--- src/rtl/inst_decode_pipe.sv ---
// Pipelined instruction decoder: one-entry decode slot, 32-entry register busy
// scoreboard cleared by writeback, and a DEPTH-entry FIFO of decoded fields.
module inst_decode_pipe #(
    parameter int DEPTH         = 4,
    parameter bit SCOREBOARD_EN = 1'b1,
    parameter int CNT_W         = 16
) (
    input  logic             clk,
    input  logic             rst,
    input  logic             in_valid,
    output logic             in_ready,
    input  logic [24:0]      in_opcode,
    output logic             out_valid,
    input  logic             out_ready,
    output logic [7:0]       out_alu_ctrl,
    output logic [4:0]       out_rd,
    output logic [4:0]       out_rs1,
    output logic [4:0]       out_rs2,
    output logic [4:0]       out_rs3,
    output logic             out_use_imm,
    output logic [15:0]      out_immediate,
    output logic             out_write_back,
    input  logic             wb_valid,
    input  logic [4:0]       wb_rd,
    output logic             hazard_stall,
    output logic [CNT_W-1:0] stall_count
);
    localparam int PTR_W = $clog2(DEPTH);
    localparam logic [PTR_W:0] FULL_CNT = (PTR_W+1)'(DEPTH);

    typedef struct packed {
        logic [7:0]  alu_ctrl;
        logic [4:0]  rd;
        logic [4:0]  rs1;
        logic [4:0]  rs2;
        logic [4:0]  rs3;
        logic        use_imm;
        logic [15:0] imm;
        logic        wb;
    } dec_t;

    function automatic dec_t decode(input logic [24:0] o);
        dec_t d;
        d    = '0;
        d.rd = o[4:0];
        if (!o[24]) begin
            // LI: rd doubles as the first source
            d.alu_ctrl = {o[23:21], 5'b11111};
            d.rs1      = o[4:0];
            d.use_imm  = 1'b1;
            d.imm      = o[20:5];
            d.wb       = 1'b1;
        end else if (!o[23]) begin
            // R4: three sources
            d.alu_ctrl = {o[22:20], 5'b10000};
            d.rs1      = o[9:5];
            d.rs2      = o[14:10];
            d.rs3      = o[19:15];
            d.wb       = 1'b1;
        end else begin
            // R3: function 0001 takes a 5-bit immediate in the rs2 field
            d.alu_ctrl = {4'b0000, o[18:15]};
            d.rs1      = o[9:5];
            if (o[18:15] == 4'b0001) begin
                d.use_imm = 1'b1;
                d.imm     = {11'b0, o[14:10]};
            end else begin
                d.rs2 = o[14:10];
            end
            d.wb = (o[22:15] != 8'd0);
        end
        return d;
    endfunction

    logic             slot_vld_q, slot_vld_d;
    logic [24:0]      slot_op_q, slot_op_d;
    logic [31:0]      busy_q, busy_d;
    logic [PTR_W-1:0] wr_ptr_q, wr_ptr_d;
    logic [PTR_W-1:0] rd_ptr_q, rd_ptr_d;
    logic [PTR_W:0]   cnt_q, cnt_d;
    logic [CNT_W-1:0] stall_cnt_q, stall_cnt_d;
    dec_t             mem_q [DEPTH];

    dec_t slot_dec;
    dec_t head;
    logic reads_rs2, reads_rs3;
    logic hazard, space, push, pop;

    // Decode the slot, check it against the scoreboard and resolve both handshakes
    always_comb begin
        slot_dec  = decode(slot_op_q);
        reads_rs2 = slot_op_q[24] && !(slot_op_q[23] && (slot_op_q[18:15] == 4'b0001));
        reads_rs3 = slot_op_q[24] && !slot_op_q[23];
        hazard    = 1'b0;
        if (SCOREBOARD_EN && slot_vld_q) begin
            hazard = busy_q[slot_dec.rs1]
                  || (reads_rs2 && busy_q[slot_dec.rs2])
                  || (reads_rs3 && busy_q[slot_dec.rs3])
                  || (slot_dec.wb && busy_q[slot_dec.rd]);
        end
        out_valid = (cnt_q != '0);
        pop       = out_valid && out_ready;
        space     = (cnt_q != FULL_CNT) || pop;
        push      = slot_vld_q && !hazard && space;
        in_ready  = !slot_vld_q || push;
    end

    // Next state for slot, FIFO pointers, scoreboard and stall counter
    always_comb begin
        slot_vld_d = slot_vld_q;
        slot_op_d  = slot_op_q;
        if (in_ready) begin
            slot_vld_d = in_valid;
            if (in_valid) begin
                slot_op_d = in_opcode;
            end
        end
        wr_ptr_d = wr_ptr_q + PTR_W'(push);
        rd_ptr_d = rd_ptr_q + PTR_W'(pop);
        cnt_d    = cnt_q;
        if (push && !pop) begin
            cnt_d = cnt_q + 1'b1;
        end else if (!push && pop) begin
            cnt_d = cnt_q - 1'b1;
        end
        // Clear first so that a same-cycle set of the same index wins
        busy_d = busy_q;
        if (wb_valid) begin
            busy_d[wb_rd] = 1'b0;
        end
        if (push && slot_dec.wb && SCOREBOARD_EN) begin
            busy_d[slot_dec.rd] = 1'b1;
        end
        stall_cnt_d = stall_cnt_q;
        if (hazard && (stall_cnt_q != '1)) begin
            stall_cnt_d = stall_cnt_q + 1'b1;
        end
    end

    // Control state registers with synchronous reset
    always_ff @(posedge clk) begin
        if (rst) begin
            slot_vld_q  <= 1'b0;
            busy_q      <= '0;
            wr_ptr_q    <= '0;
            rd_ptr_q    <= '0;
            cnt_q       <= '0;
            stall_cnt_q <= '0;
        end else begin
            slot_vld_q  <= slot_vld_d;
            busy_q      <= busy_d;
            wr_ptr_q    <= wr_ptr_d;
            rd_ptr_q    <= rd_ptr_d;
            cnt_q       <= cnt_d;
            stall_cnt_q <= stall_cnt_d;
        end
    end

    // Opcode and FIFO storage carry no reset; their validity lives in the control state
    always_ff @(posedge clk) begin
        slot_op_q <= slot_op_d;
        if (push) begin
            mem_q[wr_ptr_q] <= slot_dec;
        end
    end

    // FIFO head drives the outputs, forced to zero while the FIFO is empty
    always_comb begin
        head = mem_q[rd_ptr_q];
        if (!out_valid) begin
            head = '0;
        end
        out_alu_ctrl   = head.alu_ctrl;
        out_rd         = head.rd;
        out_rs1        = head.rs1;
        out_rs2        = head.rs2;
        out_rs3        = head.rs3;
        out_use_imm    = head.use_imm;
        out_immediate  = head.imm;
        out_write_back = head.wb;
    end

    assign hazard_stall = hazard;
    assign stall_count  = stall_cnt_q;

endmodule

--- config.mk ---
export PLATFORM = asap7
export DESIGN_NAME = inst_decode_pipe
export DESIGN_NICKNAME = d
export VERILOG_FILES = /design/src/rtl/inst_decode_pipe.sv
export SDC_FILE = /design/constraint.sdc
export NUM_CORES = 1
export LEC_CHECK = 0
export BUFFER_PORTS_ARGS = -buffer_cell BUFx2_ASAP7_75t_R
export CORE_UTILIZATION = 35
export CORNER = TC
export DETAILED_ROUTE_END_ITERATION = 10
export GPL_TIMING_DRIVEN = 0
export PLACE_DENSITY = 0.6
export SETUP_SLACK_MARGIN = 5.0
export SLEW_MARGIN = 0
export SYNTH_ARGS = -nofsm -noshare
export SYNTH_HDL_FRONTEND = slang
export SYNTH_SLANG_ARGS = --single-unit
--- constraint.sdc ---
# times in ps, capacitances in fF
create_clock -name clk -period 690 [get_ports clk]
set_input_delay 0 -clock clk [delete_from_list [all_inputs] [get_ports clk]]
set_output_delay 0 -clock clk [all_outputs]
set_load 2 [all_outputs]
Word-level counts from Yosys, hierarchy flattened
Memories as Yosys holds them, arrays and structs flattened. A register that Yosys moved wholly into a read port is not among the register bits.
Index checks and enable logic that the tools add are counted.
{"block": "classes", "n_addsub": 5, "magnitude_cmp": 7, "eq_ne": 3, "muxes": 32, "n_bitwise": 3, "n_reduce_logical": 30}
{"op": "2-to-1 mux 32 bit", "count": 2}
{"op": "2-to-1 mux 46 bit", "count": 1}
{"op": "2-to-1 mux 17 bit", "count": 2}
{"op": "bitwise AND 32 bit", "count": 1}
{"op": "inverter 32 bit", "count": 1}
{"op": "bitwise OR 32 bit", "count": 1}
{"op": "< comparator 5 x 6 -> 1 bit, second input constant", "count": 5}
{"op": "binary-select mux 1 bit (select 5 bit)", "count": 4}
{"op": "2-to-1 mux 5 bit", "count": 4}
{"op": "2-to-1 mux 18 bit", "count": 1}
{"op": "adder 16 x 1 -> 16 bit, second input constant", "count": 1}
{"op": "2-to-1 mux 8 bit", "count": 2}
{"op": "!= test 16 bit, second input constant", "count": 1}
{"op": "logical AND 1 bit", "count": 15}
{"op": "demux 1 bit (select 5 bit)", "count": 2}
{"op": ">= comparator 5 x 1 -> 1 bit, second input constant", "count": 2}
{"op": "2-to-1 mux 1 bit", "count": 10}
{"op": "2-to-1 mux 10 bit", "count": 1}
{"op": "nonzero test 8 bit", "count": 1}
{"op": "zero test 1 bit", "count": 6}
{"op": "2-to-1 mux 3 bit", "count": 2}
{"op": "logical OR 1 bit", "count": 5}
{"op": "adder 2 x 1 -> 2 bit", "count": 2}
{"op": "== test 4 x 1 -> 1 bit, second input constant", "count": 1}
{"op": "7 further kinds", "count": 7}
{"block": "totals", "register_bits": 81, "mem_bits_rw": 184, "output_inout_bits": 65, "memories": 1}
{"name": "mem_q", "depth": 4, "word_bits": 46, "read_ports": 1, "rd_clocked_by_memory_dff": 1, "wr": 1, "line": "82", "rtl": "dec_t mem_q [DEPTH];"}

Logic depth before layout (Yosys ltp)
Gate-level depths: netlist of run 1.
{"block": "logic_depth", "ltp_word": 18, "ltp_mapped": 17, "mapped_depth_nobuf": 13}

Least setup slack after synthesis of run 1
OpenSTA, ideal clock, no wires.
{"block": "synth_timing", "path_kind": "reg2reg", "startpoint": "reg slot_op_q[6]", "endpoint": "reg cnt_q[1]", "arrival_time_ps": 506.4, "required_ps": 683.1, "path_slack_ps": 176.8, "path_stages_with_launch": 17, "period_less_slack_ps": 513.2, "path_cell_list": "DFFHQNx1 INVx1 OA21x2 BUFx3 AO21x1 OA211x2 OR4x1 AO33x2 BUFx6f AND3x1 BUFx4f AND2x2 FAx1 INVx1 OR3x1 NOR2x1 OR4x1"}
{"item": "start, declared", "line": "76", "rtl": "logic [24:0] slot_op_q, slot_op_d;"}
{"item": "start signal, assigned", "line": "161", "rtl": "slot_op_q <= slot_op_d;"}
{"item": "2-to-1 mux 5 bit", "line": "46", "rtl": "if (!o[24]) begin"}
{"item": "binary-select mux 1 bit (select 5 bit)", "line": "96", "rtl": "hazard = busy_q[slot_dec.rs1]"}
{"item": "2-to-1 mux 1 bit (implied by the code)", "line": "96"}
{"item": "logical OR 1 bit", "line": "97", "rtl": "|| (reads_rs2 && busy_q[slot_dec.rs2])"}
{"item": "logical OR 1 bit", "line": "98", "rtl": "|| (reads_rs3 && busy_q[slot_dec.rs3])"}
{"item": "logical OR 1 bit", "line": "99", "rtl": "|| (slot_dec.wb && busy_q[slot_dec.rd]);"}
{"item": "2-to-1 mux 1 bit", "line": "95", "rtl": "if (SCOREBOARD_EN && slot_vld_q) begin"}
{"item": "zero test 1 bit", "line": "104", "rtl": "push = slot_vld_q && !hazard && space;"}
{"item": "logical AND 1 bit (2 in series)", "line": "104"}
{"item": "logical AND 1 bit", "line": "121", "rtl": "if (push && !pop) begin"}
{"item": "2-to-1 mux 3 bit", "line": "121"}
{"item": "named net cnt_d[1]", "line": "80", "rtl": "logic [PTR_W:0] cnt_q, cnt_d;"}
{"item": "end signal, assigned", "line": "154", "rtl": "cnt_q <= cnt_d;"}
{"item": "end, declared", "line": "80"}
The timed path passes the listed nets, and every way through them passes these cells. The select of a mux whose other input is x is not followed.
A chain may end at the register's enable or synchronous reset.

Worst setup path after layout of run 1
Same ends and word-level chain as after synthesis.

==> results of run 1 <==
==> kinds of logic after synthesis <==
logic type / after synthesis / share of synthesized area
AOI/OAI and AO/OA: 632 / 0.3291
and+or+nand+nor: 553 / 0.2255
buffers and inverters: 335 / 0.09429
DFF: 265 / 0.3480
xor gates and xnor gates: 3 / 0.002167
adders and majority gates: 1 / 0.0009192
==> stage by stage <==
stage,utilization,total power (W)
after floorplan,-,0.001997
after global placement,0.3780,0.002284
after detailed placement,0.3780,0.002296
after CTS,0.4024,0.002735
after global routing,0.4026,0.002824
final,0.4026,0.002747
==> cells in the final DEF, fill, tap and decap left out, drive strengths merged, types with 5 or more instances in the layout <==
cell type,netlist,routed
NAND2,156,156
INV,166,171
AND3,176,176
OA33,5,5
OA222,26,26
OA22,16,16
AOI211,9,9
NOR2,24,24
AND4,37,37
DFFHQN,265,265
OR3,42,42
AO21,112,112
OR4,41,41
OA21,102,102
AO22,34,34
OAI21,9,9
OR2,16,16
AOI21,163,163
OA211,143,143
AND2,54,54
BUF,169,400
==> layer usage <==
layer	routed length (microns)	track usage	up-vias
M1	-	-	6827
M2	2658	0.2591	10310
M3	3291	0.2189	1346
M4	748	0.02700	121
M5	115	0.01348	0
M6	0	0	0
M7	0	0	-
==> final timing paths <==
kind                                  to  cells after the start
hold / removal     busy_q[18]$_SDFF_PP0_                      5
setup reg to reg   cnt_q[1]$_SDFFE_PP0P_                     16
hold reg to reg   mem_q[3][42]$_DFFE_PP_                      1
setup / recovery   cnt_q[1]$_SDFFE_PP0P_                     16
==> power by group through the flow <==
| stage | Combinational, W | Clock, W | Sequential, W |
|---|---|---|---|
| after floorplan | 0.00117 | 0 | 0.000823 |
| after global placement | 0.00144 | 0 | 0.000840 |
| after detailed placement | 0.00145 | 0 | 0.000842 |
| after CTS | 0.00152 | 0.000392 | 0.000825 |
| after global routing | 0.00159 | 0.000405 | 0.000832 |
| final | 0.00153 | 0.000392 | 0.000825 |
==> Yosys cell counts (all sizes together), types with 2 or more instances <==
cell / n
OAI21: 9
AND4: 37
OR2: 16
OA211: 143
NAND2: 156
AO22: 34
INV: 166
OA221: 2
AND5: 3
XNOR2: 3
AO32: 3
OR4: 41
AO211: 3
AOI21: 163
OA21: 102
AOI211: 9
NAND3: 2
AO221: 2
OA22: 16
AND3: 176
BUF: 169
AND2: 54
OA33: 5
OA222: 26
NOR2: 24
AO21: 112
OR3: 42
DFFHQN: 265
==> worst max-delay path, stage by stage (launching register included) <==
cell and delay, ps:
DFFHQNx1 80, INVx1 44, OA21x2 36, BUFx3 26, AO21x1 23, OA211x2 35
OR4x1 38, AO33x2 43, BUFx6f 23, AND3x1 21, BUFx4f 27, AND2x2 27
FAx1 59, INVx1 17, OR3x1 20, NOR2x1 11, OR4x1 39
==> state kept, by name, summed over array words and instances, names as in the netlist <==
signal and cells:
stall_count 16, slot_op_q 25, busy_q 32, mem_q 184, slot_vld_q 1, cnt_q 3
rd_ptr_q 2, wr_ptr_q 2
==> cell type report <==
cell class,count,area [sq um],share of cell area
clock inverters,5,0.6707,0.002671
multi-input cells,1189,123.8,0.4931
well taps,231,6.736,0.02682
clock buffers,25,6.663,0.02653
plain buffers,169,13.66,0.05440
repair buffers,206,15.02,0.05980
flip-flops and latches,265,77.27,0.3077
inverters,166,7.275,0.02897
==> qor.csv, run 1 <==
metric,value,unit
vias,18600,
hold_viol,0,
drc_errors,0,
rsz0062_at_grt,false,
cts_sinks,265,
ys_ff_latch,265,
area_growth,13.10,%
period_needed,589.0,ps
pre_cts_slack,120.5,ps
grt_pass1_vias,16230,
irDropWorstVdd,2.905,mV
outcome,"complete, no violations",
worstSetupEndpointType,flip-flop,
final_nets,2050,
wirelength,6814,microns
fill_cells,3095,
io_buffers,96,
synthTopCellsByArea,"DFFHQNx1 (35%), AOI21x1 (8.6%), OA211x2 (7.5%)",
seqPwrFrac,0.300,
yosysUniqueCellTypes,42,
setup_tns,0,ps
intPower,0.001627,W
ys_async_sr_fraction,0,
required,768,ps
p_per_area,10940,nW/um^2
clock_skew,12.08,ps
drt_iter0_drc,413,
cap_viol_max_count,0,
worstSetupPathType,reg2reg,
final_cell_area,251.1,sq um
syn_area_per_cell,0.1241,sq um
cts_buffers,17,
antennaDiodeCount,0,
final_cells,2256,
fin_crit_sh,0.8536,
cp_max_fo,10,
tightestPinTransition,95.81,ps
path_clk_slew,18,ps
htreeDepth,1,
viasPerCell,8.246,
yosys.area.top_type,DFFHQNx1,
seq_area_frac_synth,0.3480,
die_area,739.2,sq um
io_pins,100,
ant_nets,0,
cts.path.max_buffers,3,
whs,3.087,ps
max_slew_margin,0.7006,
r2r_setup_slack,101,ps
grt_max_degree,24,
hp-class,in2reg,
cts_setup_buffers,0,
p_sw,0.001120,W
p_clk_frac,0.143,
place_area,235.8,sq um
hpwl,4957,microns
place_congestion,0.6113,
dp_cells,2116,
clockRootBuffer,BUFx8,
cts_resized,0,
wl_per_cell,3.020,microns
grt_use_total,0.1070,
synthFlopType,DFFHQNx1,
placementRows,92,
grt_first_pass_wirelength,9770,microns
die_width,27.19,microns
leakage,231.9,nW
syn_nets,1825,
slew_viol_final,0,
die_h,27.19,microns
worstSetupStartpoint,slot_op_q[6]$_DFFE_PP_,
core_area,623.7,sq um
cts_tree,built,
synth_area,222.1,sq um
synthDominantCellAreaShare,0.3480,
start_kind,flip-flop,
finalSetupViolCount,0,
firstDrtPassIters,5,
p_sw_frac,0.4076,
start_util,0.3560,
pwr-share-comb,0.557,
r2r-start,slot_op_q[6]$_DFFE_PP_,
yosysWarnings,1,
synthCells,1789,
setup_ws,101.0,ps
clock_latency,92,ps
min_from,wb_rd[4],
cp_data_arrival_time,667,ps
drive_above_1_share,0.3926,
fmax,1.698,GHz
grt_overflow,0,
cts_hold_buf,108,
(Power assumes the default switching activity.)
==> run 2, diff against run 1 <==
--- a/config.mk
+++ b/config.mk
@@ -6,11 +6,11 @@
 export NUM_CORES = 1
 export LEC_CHECK = 0
 export BUFFER_PORTS_ARGS = -buffer_cell BUFx2_ASAP7_75t_R
-export CORE_UTILIZATION = 35
+export CORE_UTILIZATION = 50
 export CORNER = TC
 export DETAILED_ROUTE_END_ITERATION = 10
 export GPL_TIMING_DRIVEN = 0
-export PLACE_DENSITY = 0.6
+export PLACE_DENSITY = 0.77
 export SETUP_SLACK_MARGIN = 5.0
 export SLEW_MARGIN = 0
 export SYNTH_ARGS = -nofsm -noshare
==> qor.csv, run 2 (synthesis gave the netlist of run 1 again) <==
metric,value,unit
outcome,"complete, no violations",
viasPerCell,8.465,
vias,19010,
clock_skew,9.850,ps
start_kind,flip-flop,
die_area,532.4,sq um
drt_iter0_drc,422,
cts.path.max_buffers,3,
min_from,rst,
fin_crit_sh,0.8679,
cp_data_arrival_time,697,ps
drive_above_1_share,0.4118,
hp-class,in2reg,
htreeDepth,1,
cts_sinks,265,
cts_setup_buffers,0,
die_width,23.07,microns
cts_buffers,31,
final_nets,2116,
drc_errors,0,
place_area,233.5,sq um
worstSetupStartpoint,slot_op_q[6]$_DFFE_PP_,
fmax,1.670,GHz
hold_viol,0,
period_needed,598.8,ps
cts_resized,0,
ant_nets,0,
path_clk_slew,16,ps
most-common-layout-cells,"BUFx2 (405), DFFHQNx1 (265), AND3x1 (175)",
grt_max_degree,16,
placementRows,77,
irDropWorstVdd,3.808,mV
io_buffers,96,
hpwl,4524,microns
largest_registers,"mem_q x184, busy_q x32, slot_op_q x25",
cap_viol_max_count,0,
core_area,436.7,sq um
required,788,ps
io_pins,100,
fin_util,0.5763,
clockRootBuffer,BUFx4,
holdPathEnd,stall_count[0]$_SDFFE_PP0P_,
reg2reg_to,cnt_q[2]$_SDFFE_PP0P_,
max_slew_margin,0.7077,
rsz0062_at_grt,false,
worstSetupPathType,reg2reg,
grt_overflow,0,
firstDrtPassIters,4,
grt_pass1_vias,16670,
tightestPinTransition,93.53,ps
largest_reg_flops,184,
grt_first_pass_wirelength,9216,microns
clock_latency,109,ps
area_growth,13.34,%
power,0.002680,W
cp_max_fo,10,
grt_use_total,0.1366,
r2r_setup_slack,91,ps
final_common_cell,BUFx2,
fill_cells,2275,
dp_cells,2039,
worstSetupEndpointType,flip-flop,
leakage,233.0,nW
antennaDiodeCount,0,
place_congestion,0.6522,
p_per_area,10650,nW/um^2
r2r_cells,17,
start_util,0.5085,
final_cell_area,251.7,sq um
hold_depth,7,
cts_tree,built,
slew_viol_final,0,
final_cells,2245,
finalSetupViolCount,0,
max_flop_register,mem_q,
die_h,23.07,microns
wl_per_cell,2.784,microns
setup_tns,0,ps
r2r-start,slot_op_q[6]$_DFFE_PP_,
wirelength,6251,microns
run 2: changes by cell type in the layout (fill, tap and decap cells not counted), moves of 2 or more:
cell / previous run / this run
BUFx10: 5 / 1
BUFx8: 3 / 28
BUFx16f: 14 / 0
BUFx4: 0 / 3
BUFx2: 344 / 405
INVx6: 2 / 0
run 2: worst max path at each step:
| stage | end | slack, ps | cells past startpoint |
|---|---|---|---|
| floorplan | cnt_q[1]$_SDFFE_PP0P_ | 177 | 16 |
| global placement | cnt_q[1]$_SDFFE_PP0P_ | 129 | 16 |
| detailed placement | cnt_q[1]$_SDFFE_PP0P_ | 125 | 16 |
| CTS | cnt_q[2]$_SDFFE_PP0P_ | 103 | 17 |
| global route | cnt_q[2]$_SDFFE_PP0P_ | 88 | 17 |
| finish | cnt_q[2]$_SDFFE_PP0P_ | 91 | 17 |
run 2: layout make-up:
class / count / area (sq um) / area share
multi-input combinational: 1189 / 123.8 / 0.4921
timing repair buffer: 258 / 18.81 / 0.07473
clock buffer: 43 / 6.255 / 0.02485
sequential: 265 / 77.27 / 0.3070
inverter: 166 / 7.275 / 0.02891
clock inverter: 1 / 0.07290 / 0.0002897
buffer: 169 / 13.66 / 0.05428
tap: 154 / 4.491 / 0.01784
run 2: what timing repair did:
item	in CTS	in global routing
hold buffers	157	5
setup endpoints to repair	0	0
hold endpoints to repair	71	3
run 2: critical path: stages (launching register included):
cell and delay [ps]:
DFFHQNx1 82, INVx1 48, OA21x2 37, BUFx3 26
AO21x1 23, OA211x2 34, OR4x1 38, AO33x2 42
BUFx6f 22, AND3x1 22, BUFx4f 28, AND2x2 27
FAx1 34, INVx1 20, OA211x2 35, OA21x2 24
OR2x2 22, BUFx2 18
run 2: per-stage QoR:
stage / hold slack, ps / worst slack (ps)
floorplan: 22.95 / 176.8
global placement: 33.02 / 128.5
detailed placement: 33.11 / 125.1
CTS: 0.1433 / 103.4
global route: 0.3722 / 87.84
finish: 3.911 / 91.16
run 2: report_power, final:
group          switching, W  internal (W)  leakage, nW
sequential         0.000120      0.000706         58.6
combinational      0.000806      0.000724          166
clock              0.000157      0.000168         8.25
total               0.00108       0.00160          233
run 2: routing by layer:
metal,track usage,routed length (microns),vias to the layer above
M5,0.02708,177,6
M7,0,0,-
M4,0.04152,952,189
M1,-,-,6959
M6,0,2,0
M2,0.3125,2061,10180
M3,0.2825,3058,1675
==> run 3, diff against run 2 <==
--- a/config.mk
+++ b/config.mk
@@ -10,7 +10,7 @@
 export CORNER = TC
 export DETAILED_ROUTE_END_ITERATION = 10
 export GPL_TIMING_DRIVEN = 0
-export PLACE_DENSITY = 0.77
+export PLACE_DENSITY = 0.74
 export SETUP_SLACK_MARGIN = 5.0
 export SLEW_MARGIN = 0
 export SYNTH_ARGS = -nofsm -noshare
==> qor.csv, run 3 (synthesis gave the netlist of run 1 again) <==
metric,value,unit
ant_nets,0,
die_width,23.07,microns
antennaDiodeCount,0,
drive_above_1_share,0.4049,
hold_viol,0,
die_h,23.07,microns
reg2reg_to,cnt_q[2]$_SDFFE_PP0P_,
hpwl,4581,microns
drc_errors,0,
p_sw_frac,0.4023,
seqPwrFrac,0.302,
grt_overflow,0,
setup_tns,0,ps
r2r_setup_slack,99,ps
cp_data_arrival_time,676,ps
cts_buffers,35,
most-common-layout-cells,"BUFx2 (368), DFFHQNx1 (265), AND3x1 (175)",
htreeDepth,2,
final_common_cell,BUFx2,
io_buffers,96,
place_congestion,0.6415,
drt_iter0_drc,593,
worstSetupStartpoint,slot_op_q[6]$_DFFE_PP_,
start_util,0.5085,
slew_viol_final,0,
io_pins,100,
clock_latency,100,ps
area_growth,12.94,%
cts.path.max_buffers,3,
fin_crit_sh,0.8568,
wl_m4,866,microns
cts_sinks,265,
die_area,532.4,sq um
required,775,ps
critPathCapture,cnt_q[2]$_SDFFE_PP0P_,
clock_skew,7.923,ps
r2r-start,slot_op_q[6]$_DFFE_PP_,
intPower,0.001636,W
m2_length,2185,microns
wl_per_cell,2.837,microns
worstSetupEndpointType,flip-flop,
grt_first_pass_wirelength,9390,microns
wirelength,6301,microns
p_sw,0.001102,W
final_nets,2086,
p_per_area,10920,nW/um^2
vias,18690,
period_needed,591.2,ps
finalSetupViolCount,0,
grt_use_total,0.1400,
firstDrtPassIters,4,
worstSetupPathType,reg2reg,
core_area,436.7,sq um
cp_max_fo,10,
wl_m3,3042,microns
start_kind,flip-flop,
outcome,"complete, no violations",
placementRows,77,
largest_registers,"mem_q x184, busy_q x32, slot_op_q x25",
largest_reg_flops,184,
leakage,232.6,nW
max_flop_register,mem_q,
power,0.002738,W
grt_pass1_vias,16790,
clockRootBuffer,BUFx4,
viasPerCell,8.413,
rsz0062_at_grt,false,
path_clk_slew,16,ps
p_clk_frac,0.138,
pwr-share-comb,0.560,
grt_max_degree,11,
irDropWorstVdd,4.058,mV
tightestPinTransition,88.46,ps
cts_tree,built,
hp-class,in2reg,
fmax,1.691,GHz
cts_resized,0,
fill_cells,2280,
r2r_cells,18,
max_slew_margin,0.7236,
cap_viol_max_count,0,
[run 3: changes by cell type in the layout (fill, tap and decap cells not counted)]
cell,change
INVx5,+1
BUFx8,+4
BUFx4f,+5
BUFx10,+1
BUFx4,+2
BUFx2,-37
[run 3: how the worst min path moves through the flow]
stage	endpoint	startpoint	cells past startpoint	slack, ps
floorplan	stall_count[0]$_SDFFE_PP0P_	rst	2	23
global placement	stall_count[0]$_SDFFE_PP0P_	rst	2	32
detailed placement	stall_count[0]$_SDFFE_PP0P_	rst	2	32
CTS	busy_q[27]$_SDFF_PP0_	wb_rd[4]	6	0.03
global route	busy_q[27]$_SDFF_PP0_	wb_rd[4]	6	0.5
finish	busy_q[27]$_SDFF_PP0_	wb_rd[4]	6	5
[run 3: routing by layer]
layer / share of wire / GRT usage / vias to the layer above
M3: 0.48 / 0.2840 / 1504
M7: 0 / 0 / -
M2: 0.35 / 0.3254 / 10070
M4: 0.14 / 0.03927 / 202
M5: 0.033 / 0.03296 / 2
M1: - / - / 6905
M6: 0 / 0 / 0
[run 3: layout make-up]
type                       count  area [sq um]  share of cell area
multi-input combinational   1189         123.8              0.4938
sequential                   265         77.27              0.3081
inverter                     166         7.275             0.02901
clock buffer                  52         7.727             0.03081
timing repair buffer         224         16.33             0.06512
clock inverter                 2        0.1750           0.0006977
buffer                       169         13.66             0.05448
tap                          154         4.491             0.01791
[run 3: metrics by stage]
step | area (sq um) | setup slack, ps | hold slack (ps) | util | cells
2_1_floorplan | 222.1 | 176.8 | 22.95 | - | 1789
3_3_place_gp | 233.5 | 126.7 | 31.57 | 0.5348 | 2039
3_5_place_dp | 233.5 | 124.5 | 32.27 | 0.5348 | 2039
4_1_cts | 250.8 | 108.8 | 0.03486 | 0.5742 | 2221
5_1_grt | 250.8 | 90.06 | 0.5109 | 0.5742 | 2221
6_report | 250.8 | 98.78 | 4.615 | 0.5742 | 2221
[run 3: power by group through the flow]
stage                     Combinational, W  Sequential [W]  Clock [W]
after floorplan                    0.00117        0.000823          0
after global placement             0.00142        0.000838          0
after detailed placement           0.00144        0.000841          0
after CTS                          0.00151        0.000826   0.000377
after global routing               0.00159        0.000833   0.000392
final                              0.00153        0.000827   0.000378
[run 3: what timing repair did]
action | CTS | global route
hold buffers | 128 | 0
endpoints found under the hold margin | 71 | 0
setup buffers | 0 | 0
[run 3: worst max-delay path, cell delays in order, from the launching register on]
cell	delay (ps)
DFFHQNx1	80
INVx1	45
OA21x2	36
BUFx3	26
AO21x1	23
OA211x2	34
OR4x1	41
AO33x2	43
BUFx6f	22
AND3x1	23
BUFx4f	29
AND2x2	27
FAx1	30
INVx1	19
AO21x1	27
AOI21x1	11
BUFx2	19
OR2x2	18
BUFx2	17
